File: config.mk
export PLATFORM = ihp-sg13g2
export DESIGN_NAME = mem_ctrl_flat
export DESIGN_NICKNAME = d
export VERILOG_FILES = /design/src/rtl/mem_ctrl_pkg.sv /design/src/rtl/mem_ctrl_if.sv /design/src/rtl/mem_ctrl.sv /design/src/flat_wrapper.sv
export SDC_FILE = /design/constraint.sdc
export NUM_CORES = 1
export LEC_CHECK = 0
export ABC_AREA = 1
export BUFFER_PORTS_ARGS = -buffer_cell sg13g2_buf_2
export CAP_MARGIN = 20
export CORE_ASPECT_RATIO = 0.6
export CORE_UTILIZATION = 55
export CTS_CLUSTER_DIAMETER = 50
export DETAILED_ROUTE_END_ITERATION = 7
export GPL_ROUTABILITY_DRIVEN = 0
export PLACE_DENSITY = 0.88
export SLEW_MARGIN = 10
export SYNTH_ARGS = -nofsm -noshare
export SYNTH_HDL_FRONTEND = slang
export SYNTH_SLANG_ARGS = --single-unit
File: constraint.sdc
create_clock -name clk -period 5 [get_ports clk]
set_input_delay 0.25 -clock clk [delete_from_list [all_inputs] [get_ports clk]]
set_output_delay 0.25 -clock clk [all_outputs]
set_load 0.05 [all_outputs]
File: src/rtl/mem_ctrl_pkg.sv
// Shared constants and helpers for the byte-serial memory controller:
// bus widths, access size codes, FSM encodings and the IO window base.
package mem_ctrl_pkg;

  localparam logic True  = 1'b1;
  localparam logic False = 1'b0;

  localparam int RegBus      = 32;
  localparam int InstAddrBus = 32;

  localparam logic [RegBus-1:0] ZeroWord = '0;

  localparam logic [1:0] SIZE_B = 2'd0;
  localparam logic [1:0] SIZE_H = 2'd1;
  localparam logic [1:0] SIZE_W = 2'd2;

  localparam logic [1:0] S_IDLE  = 2'd0;
  localparam logic [1:0] S_READ  = 2'd1;
  localparam logic [1:0] S_WRITE = 2'd2;
  localparam logic [1:0] S_DONE  = 2'd3;

  localparam logic OWN_IF  = 1'b0;
  localparam logic OWN_MEM = 1'b1;

  localparam logic [31:0] IO_WINDOW = 32'h0003_0000;

  // Number of byte cycles for a MEM access; code 3 behaves as a word.
  function automatic logic [2:0] size_len(input logic [1:0] size);
    case (size)
      SIZE_B:  size_len = 3'd1;
      SIZE_H:  size_len = 3'd2;
      SIZE_W:  size_len = 3'd4;
      default: size_len = 3'd4;
    endcase
  endfunction

  function automatic logic [7:0] byte_sel(input logic [RegBus-1:0] w, input logic [1:0] idx);
    case (idx)
      2'd0:    byte_sel = w[7:0];
      2'd1:    byte_sel = w[15:8];
      2'd2:    byte_sel = w[23:16];
      default: byte_sel = w[31:24];
    endcase
  endfunction

endpackage

File: src/rtl/mem_ctrl_if.sv
// Pipeline-side request/response signals plus the 8-bit RAM/IO pins of mem_ctrl.
// master = pipeline and RAM side, slave = the controller.
interface mem_ctrl_if #(parameter int ADDR_W = 32);
  import mem_ctrl_pkg::*;

  logic              if_req;
  logic [ADDR_W-1:0] if_addr;
  logic              if_flush;
  logic              if_done;
  logic [RegBus-1:0] if_data;

  logic              mem_req;
  logic              mem_we;
  logic [1:0]        mem_size;
  logic [ADDR_W-1:0] mem_addr;
  logic [RegBus-1:0] mem_wdata;
  logic              mem_done;
  logic [RegBus-1:0] mem_rdata;
  logic              mem_stall_req;

  logic              io_buffer_full;
  logic [7:0]        ram_din;
  logic [ADDR_W-1:0] ram_a;
  logic [7:0]        ram_dout;
  logic              ram_wr;

  modport master (
    output if_req, if_addr, if_flush, mem_req, mem_we, mem_size, mem_addr, mem_wdata,
    output io_buffer_full, ram_din,
    input  if_done, if_data, mem_done, mem_rdata, mem_stall_req, ram_a, ram_dout, ram_wr
  );

  modport slave (
    input  if_req, if_addr, if_flush, mem_req, mem_we, mem_size, mem_addr, mem_wdata,
    input  io_buffer_full, ram_din,
    output if_done, if_data, mem_done, mem_rdata, mem_stall_req, ram_a, ram_dout, ram_wr
  );

endinterface

File: src/rtl/mem_ctrl.sv
// Byte-serial RAM/IO controller: MEM-over-IF arbitration, word assembly/split; word read done
// 6 cycles after acceptance. Stalls on rdy low and on IO-window writes while io_buffer_full.
module mem_ctrl
  import mem_ctrl_pkg::*;
#(
  parameter int          ADDR_W  = InstAddrBus,
  parameter logic [31:0] IO_BASE = IO_WINDOW
) (
  input  logic       clk,
  input  logic       rst,
  input  logic       rdy,
  mem_ctrl_if.slave  bus
);

  logic [1:0]        state_q;
  logic              owner_q;
  logic [2:0]        cnt_q;
  logic [2:0]        len_q;
  logic [ADDR_W-1:0] base_q;
  logic [RegBus-1:0] wdata_q;
  logic [RegBus-1:0] asm_q;
  logic [RegBus-1:0] asm_nxt;
  logic [ADDR_W-1:0] ram_a_q;
  logic [7:0]        ram_dout_q;
  logic              ram_wr_q;
  logic              if_done_q;
  logic              mem_done_q;
  logic [RegBus-1:0] if_data_q;
  logic [RegBus-1:0] mem_rdata_q;

  logic [2:0]        cnt_inc;
  logic [ADDR_W-1:0] addr_inc;
  logic              wr_blocked;

  assign cnt_inc  = cnt_q + 3'd1;
  assign addr_inc = base_q + ADDR_W'(cnt_inc);

  // A write into a full IO sink is withheld in the very cycle it would happen.
  assign wr_blocked = (state_q == S_WRITE) && bus.io_buffer_full &&
                      (ram_a_q[17:16] == IO_BASE[17:16]);

  // The byte on ram_din belongs to the address issued in the previous READ cycle.
  always_comb begin
    asm_nxt = asm_q;
    case (cnt_q)
      3'd1:    asm_nxt[7:0]   = bus.ram_din;
      3'd2:    asm_nxt[15:8]  = bus.ram_din;
      3'd3:    asm_nxt[23:16] = bus.ram_din;
      3'd4:    asm_nxt[31:24] = bus.ram_din;
      default: ;
    endcase
  end

  always_ff @(posedge clk or negedge rst) begin
    if (!rst) begin
      state_q     <= S_IDLE;
      owner_q     <= OWN_IF;
      cnt_q       <= '0;
      len_q       <= '0;
      base_q      <= '0;
      wdata_q     <= ZeroWord;
      asm_q       <= ZeroWord;
      ram_a_q     <= '0;
      ram_dout_q  <= '0;
      ram_wr_q    <= False;
      if_done_q   <= False;
      mem_done_q  <= False;
      if_data_q   <= ZeroWord;
      mem_rdata_q <= ZeroWord;
    end else if (rdy) begin
      if_done_q  <= False;
      mem_done_q <= False;
      case (state_q)
        S_IDLE: begin
          if (bus.mem_req) begin
            owner_q <= OWN_MEM;
            base_q  <= bus.mem_addr;
            len_q   <= size_len(bus.mem_size);
            wdata_q <= bus.mem_wdata;
            cnt_q   <= '0;
            asm_q   <= ZeroWord;
            ram_a_q <= bus.mem_addr;
            if (bus.mem_we) begin
              state_q    <= S_WRITE;
              ram_dout_q <= bus.mem_wdata[7:0];
              ram_wr_q   <= True;
            end else begin
              state_q <= S_READ;
            end
          end else if (bus.if_req && !bus.if_flush) begin
            owner_q <= OWN_IF;
            base_q  <= bus.if_addr;
            len_q   <= 3'd4;
            cnt_q   <= '0;
            asm_q   <= ZeroWord;
            ram_a_q <= bus.if_addr;
            state_q <= S_READ;
          end
        end
        S_READ: begin
          if (owner_q == OWN_IF && bus.if_flush) begin
            state_q <= S_IDLE;
            cnt_q   <= '0;
            ram_a_q <= '0;
          end else begin
            asm_q <= asm_nxt;
            if (cnt_q == len_q) begin
              state_q <= S_DONE;
              cnt_q   <= '0;
              ram_a_q <= '0;
              if (owner_q == OWN_IF) begin
                if_done_q <= True;
                if_data_q <= asm_nxt;
              end else begin
                mem_done_q  <= True;
                mem_rdata_q <= asm_nxt;
              end
            end else begin
              cnt_q   <= cnt_inc;
              ram_a_q <= (cnt_inc < len_q) ? addr_inc : '0;
            end
          end
        end
        S_WRITE: begin
          if (!wr_blocked) begin
            if (cnt_q == len_q - 3'd1) begin
              state_q     <= S_DONE;
              cnt_q       <= '0;
              ram_a_q     <= '0;
              ram_dout_q  <= '0;
              ram_wr_q    <= False;
              mem_done_q  <= True;
              mem_rdata_q <= asm_q;
            end else begin
              cnt_q      <= cnt_inc;
              ram_a_q    <= addr_inc;
              ram_dout_q <= byte_sel(wdata_q, cnt_inc[1:0]);
            end
          end
        end
        default: begin
          state_q <= S_IDLE;
          cnt_q   <= '0;
        end
      endcase
    end
  end

  assign bus.ram_a         = ram_a_q;
  assign bus.ram_dout      = ram_dout_q;
  assign bus.ram_wr        = ram_wr_q & rdy & ~wr_blocked;
  assign bus.if_done       = if_done_q & ~bus.if_flush;
  assign bus.if_data       = if_data_q;
  assign bus.mem_done      = mem_done_q;
  assign bus.mem_rdata     = mem_rdata_q;
  assign bus.mem_stall_req = bus.mem_req & ~mem_done_q;

endmodule

File: src/flat_wrapper.sv
// flat-port wrapper written by rule: the top's interface ports become plain ports
module mem_ctrl_flat import mem_ctrl_pkg::*;
#(
  parameter int          ADDR_W  = InstAddrBus,
  parameter logic [31:0] IO_BASE = IO_WINDOW
)
  (clk, rst, rdy, bus_if_req, bus_if_addr, bus_if_flush, bus_mem_req, bus_mem_we, bus_mem_size, bus_mem_addr, bus_mem_wdata, bus_io_buffer_full, bus_ram_din, bus_if_done, bus_if_data, bus_mem_done, bus_mem_rdata, bus_mem_stall_req, bus_ram_a, bus_ram_dout, bus_ram_wr);
  mem_ctrl_if #(.ADDR_W(ADDR_W)) bus_i ();
  input  logic clk;
  input  logic rst;
  input  logic rdy;
  input wire logic [$bits(bus_i.if_req)-1:0] bus_if_req;
  input wire logic [$bits(bus_i.if_addr)-1:0] bus_if_addr;
  input wire logic [$bits(bus_i.if_flush)-1:0] bus_if_flush;
  input wire logic [$bits(bus_i.mem_req)-1:0] bus_mem_req;
  input wire logic [$bits(bus_i.mem_we)-1:0] bus_mem_we;
  input wire logic [$bits(bus_i.mem_size)-1:0] bus_mem_size;
  input wire logic [$bits(bus_i.mem_addr)-1:0] bus_mem_addr;
  input wire logic [$bits(bus_i.mem_wdata)-1:0] bus_mem_wdata;
  input wire logic [$bits(bus_i.io_buffer_full)-1:0] bus_io_buffer_full;
  input wire logic [$bits(bus_i.ram_din)-1:0] bus_ram_din;
  output wire logic [$bits(bus_i.if_done)-1:0] bus_if_done;
  output wire logic [$bits(bus_i.if_data)-1:0] bus_if_data;
  output wire logic [$bits(bus_i.mem_done)-1:0] bus_mem_done;
  output wire logic [$bits(bus_i.mem_rdata)-1:0] bus_mem_rdata;
  output wire logic [$bits(bus_i.mem_stall_req)-1:0] bus_mem_stall_req;
  output wire logic [$bits(bus_i.ram_a)-1:0] bus_ram_a;
  output wire logic [$bits(bus_i.ram_dout)-1:0] bus_ram_dout;
  output wire logic [$bits(bus_i.ram_wr)-1:0] bus_ram_wr;
  assign bus_i.if_req = bus_if_req;
  assign bus_i.if_addr = bus_if_addr;
  assign bus_i.if_flush = bus_if_flush;
  assign bus_i.mem_req = bus_mem_req;
  assign bus_i.mem_we = bus_mem_we;
  assign bus_i.mem_size = bus_mem_size;
  assign bus_i.mem_addr = bus_mem_addr;
  assign bus_i.mem_wdata = bus_mem_wdata;
  assign bus_i.io_buffer_full = bus_io_buffer_full;
  assign bus_i.ram_din = bus_ram_din;
  assign bus_if_done = bus_i.if_done;
  assign bus_if_data = bus_i.if_data;
  assign bus_mem_done = bus_i.mem_done;
  assign bus_mem_rdata = bus_i.mem_rdata;
  assign bus_mem_stall_req = bus_i.mem_stall_req;
  assign bus_ram_a = bus_i.ram_a;
  assign bus_ram_dout = bus_i.ram_dout;
  assign bus_ram_wr = bus_i.ram_wr;
  mem_ctrl #(.ADDR_W(ADDR_W), .IO_BASE(IO_BASE)) u_core (.clk(clk), .rst(rst), .rdy(rdy), .bus(bus_i));
endmodule
==> metrics.txt <==
H-tree depth=3; Max stage delay on crit path=300 ps; Power Density=314.1 nW/um^2; antenna-violating nets left=0; Syn Nets=1249; Mapped Avg Cell Area=16.59 um^2; Cell variety after synth=26; Resized cells post-CTS=0; synth top area cells=dfrbpq_1 (55%), mux2_1 (9.3%), nand2_1 (6.0%), o21ai_1 (5.5%), a21oi_1 (5.3%); vias in the first global route=9544; Worst Path Buf+Inv=1; area grow syn2layout=21.93%; CTS root buf=buf_8; Hold WC Path Type=in2reg; Cell Rows=37; Synth area leader=dfrbpq_1; average wire per standard cell=29.04 um; post-route cell area=22960 um^2; Clock Pin Slew Worst Setup and Hold Paths=30 ps; post-synthesis compound-gate area fraction=14.68%; worst vdd ir=3.760 mV; YS warnings=1; cell at the slowest stage of the critical path=nand4_1; die area=48840 um^2; post-layout util=68.81%; Power, Total=7.212 mW; final worst path period need=2982 ps; largest family of logic cells by synthesized area=compound AO/OA/AOI/OAI gates; cell family with most CP delay=simple AND/OR/NAND/NOR gates; Slew Limit Fails=0; GR Overflow Total=0; router iterations before antenna repair=4; CTS Hold Bufs=0; Nets=1567; Final Hold Viols=0; # Max-Cap Violations=0; setup bufs post-CTS=0; Synth Flop Type=dfrbpq_1; diode count=0; cells along the critical path=buf_1 -> xnor2_1 -> nor2_1 -> a21oi_1 -> nand2_2 -> nand4_1 -> nor3_2 -> nand4_1 -> nor3_2 -> nand4_1 -> nor3_2 -> nand3_1 -> nor3_2 -> nand2_1 -> nand2_1 -> nand3_1 -> a21oi_1; Vias=9086; routed wire length=42480 um; Yosys top cell area share=55.16%; CTS sink cnt=212; CTS Buf Count=38; sequential-to-total area share from yosys stat=55.16%; Rel. slew slack=76.91%; total negative setup slack=0 ps; required time of the critical path=5160 ps; clock buffer depth=3; RSZ-0062 raised after global routing=no; Synth Instances=1135; setup violators final=0; # port buffers=221; max-fanout violation count=0; Top Ports=222; clock tree from TritonCTS=built; clock skew=9.260 ps; kind of critical path=reg2reg; Tot GR Track Use=11.28%; simple logic cell fraction of the synthesized area=13.67%; worst skew pair latency=290 ps; Post-route DRC=0; Worst Path Max Fanout=8; Die Y=178.3 um; leakage power=811.0 nW; Initial Utilization=56.44%; crit path DAT=3140 ps; xor and xnor area share after synthesis=0.3855%; Detailed Place HPWL=33890 um; largest net degree at the start of global routing=9; Critical Path End Type=flip-flop; global-route wire length before repair=65750 um; filler cell count=1562; commonest cells in the netlist=dfrbpq_1 (212), nand2_1 (156), inv_1 (137); worst hold slack=149.7 ps; Placement Cell Area=21210 um^2; critical path startpoint category=flip-flop; Fmax=335.4 MHz; Most common cell on crit path=nor3_2; multiplexer share of the synthesized area=9.348%; Synth Register Bits=212; worst slew pin tran=579.0 ps; most frequent cell after synthesis=dfrbpq_1; die extent in x=273.9 um; vias per cell=6.211; Cell Area, Synth=18830 um^2; share of post-route cells with drive strength above 1=19.48%; CORE AREA=33370 um^2; status=finished clean; initial antenna violation count=0; Tcrit/Tclk final=59.63%; # Taps=0; Initial DRC Count=456
[flip-flops by register name, indices dropped and copies added, names as in the netlist]
signal and flops:
u_core.bus.ram_dout 8, u_core.state_q 2, u_core.wdata_q 32, u_core.bus.ram_a 32
u_core.cnt_q 3, u_core.base_q 32, u_core.asm_q 32, u_core.bus.if_data 32
u_core.bus.mem_rdata 32, u_core.len_q 3, u_core.bus.mem_done 1, u_core.ram_wr_q 1
u_core.owner_q 1, u_core.if_done_q 1
[cell type report]
class / count / area, um^2 / share of cell area, %
clock buffers: 42 / 1687 / 7.349
clock inverters: 8 / 59.88 / 0.2608
inverters: 139 / 763.9 / 3.327
multi-input cells: 719 / 7172 / 31.24
flip-flops and latches: 212 / 10390 / 45.23
repair buffers: 343 / 2890 / 12.59
[stage by stage]
| step | instances | worst slack (ps) |
|---|---|---|
| 2_1_floorplan | 1135 | 2707 |
| 3_3_place_gp | 1413 | 2243 |
| 3_5_place_dp | 1413 | 2089 |
| 4_1_cts | 1463 | 2063 |
| 5_1_grt | 1463 | 1656 |
| 6_report | 1463 | 2018 |
[final timing paths]
check                                                     start  depth (start not counted)  slack [ps]                                   end
min                                                         rdy                          2         150       u_core.bus.mem_done$_DFFE_PN0P_
max in group asynchronous                                   rst                          7        3460        u_core.wdata_q[15]$_DFFE_PN0P_
max                                 u_core.cnt_q[1]$_DFFE_PN0P_                         17        2020      u_core.bus.ram_a[30]$_DFFE_PN0P_
min in group asynchronous                                   rst                          2         360          u_core.asm_q[22]$_DFFE_PN0P_
max reg2reg                         u_core.cnt_q[1]$_DFFE_PN0P_                         17        2020      u_core.bus.ram_a[30]$_DFFE_PN0P_
min reg2reg                u_core.bus.mem_rdata[10]$_DFFE_PN0P_                          2         290  u_core.bus.mem_rdata[10]$_DFFE_PN0P_
[routing by layer]
metal   up-vias  global-route usage, %  wire length [um]  part of all wire (%)
Metal5        -                      0                17                 0.040
Metal4        2                 0.1909              1440                   3.4
Metal1     4608                      -                 -                     -
Metal2     4239                  26.61             21040                    50
Metal3      237                  19.19             19990                    47
[cells in the final DEF, fill, tap and decap left out, types with 2 or more instances in the layout]
cell	instances
buf_2	221
dfrbpq_1	212
nand2_1	156
inv_1	138
buf_1	122
o21ai_1	114
a21oi_1	109
nor2_1	98
mux2_1	97
a22oi_1	54
nand3_1	40
buf_16	32
a21o_1	11
buf_8	10
nand2_2	9
nor3_1	7
inv_2	7
xnor2_1	4
nand2b_1	4
nand4_1	4
nor3_2	4
nor2b_1	3
inv_4	2
nand3b_1	2
[where the power goes]
group,internal [mW],total (mW),switching [mW]
Combinational,0.695,2.20,1.51
Sequential,3.16,3.39,0.226
Clock,1.08,1.62,0.539
[cell families (layout without fill, tap and decap cells)]
kind of cell	after synthesis	in the layout
AOI/OAI and AO/OA	289	289
xor gates and xnor gates	5	5
buffers and inverters	204	532
DFF	212	212
muxes	97	97
and+or+nand+nor	328	328
Note: power is estimated with default switching activity, not from simulation.
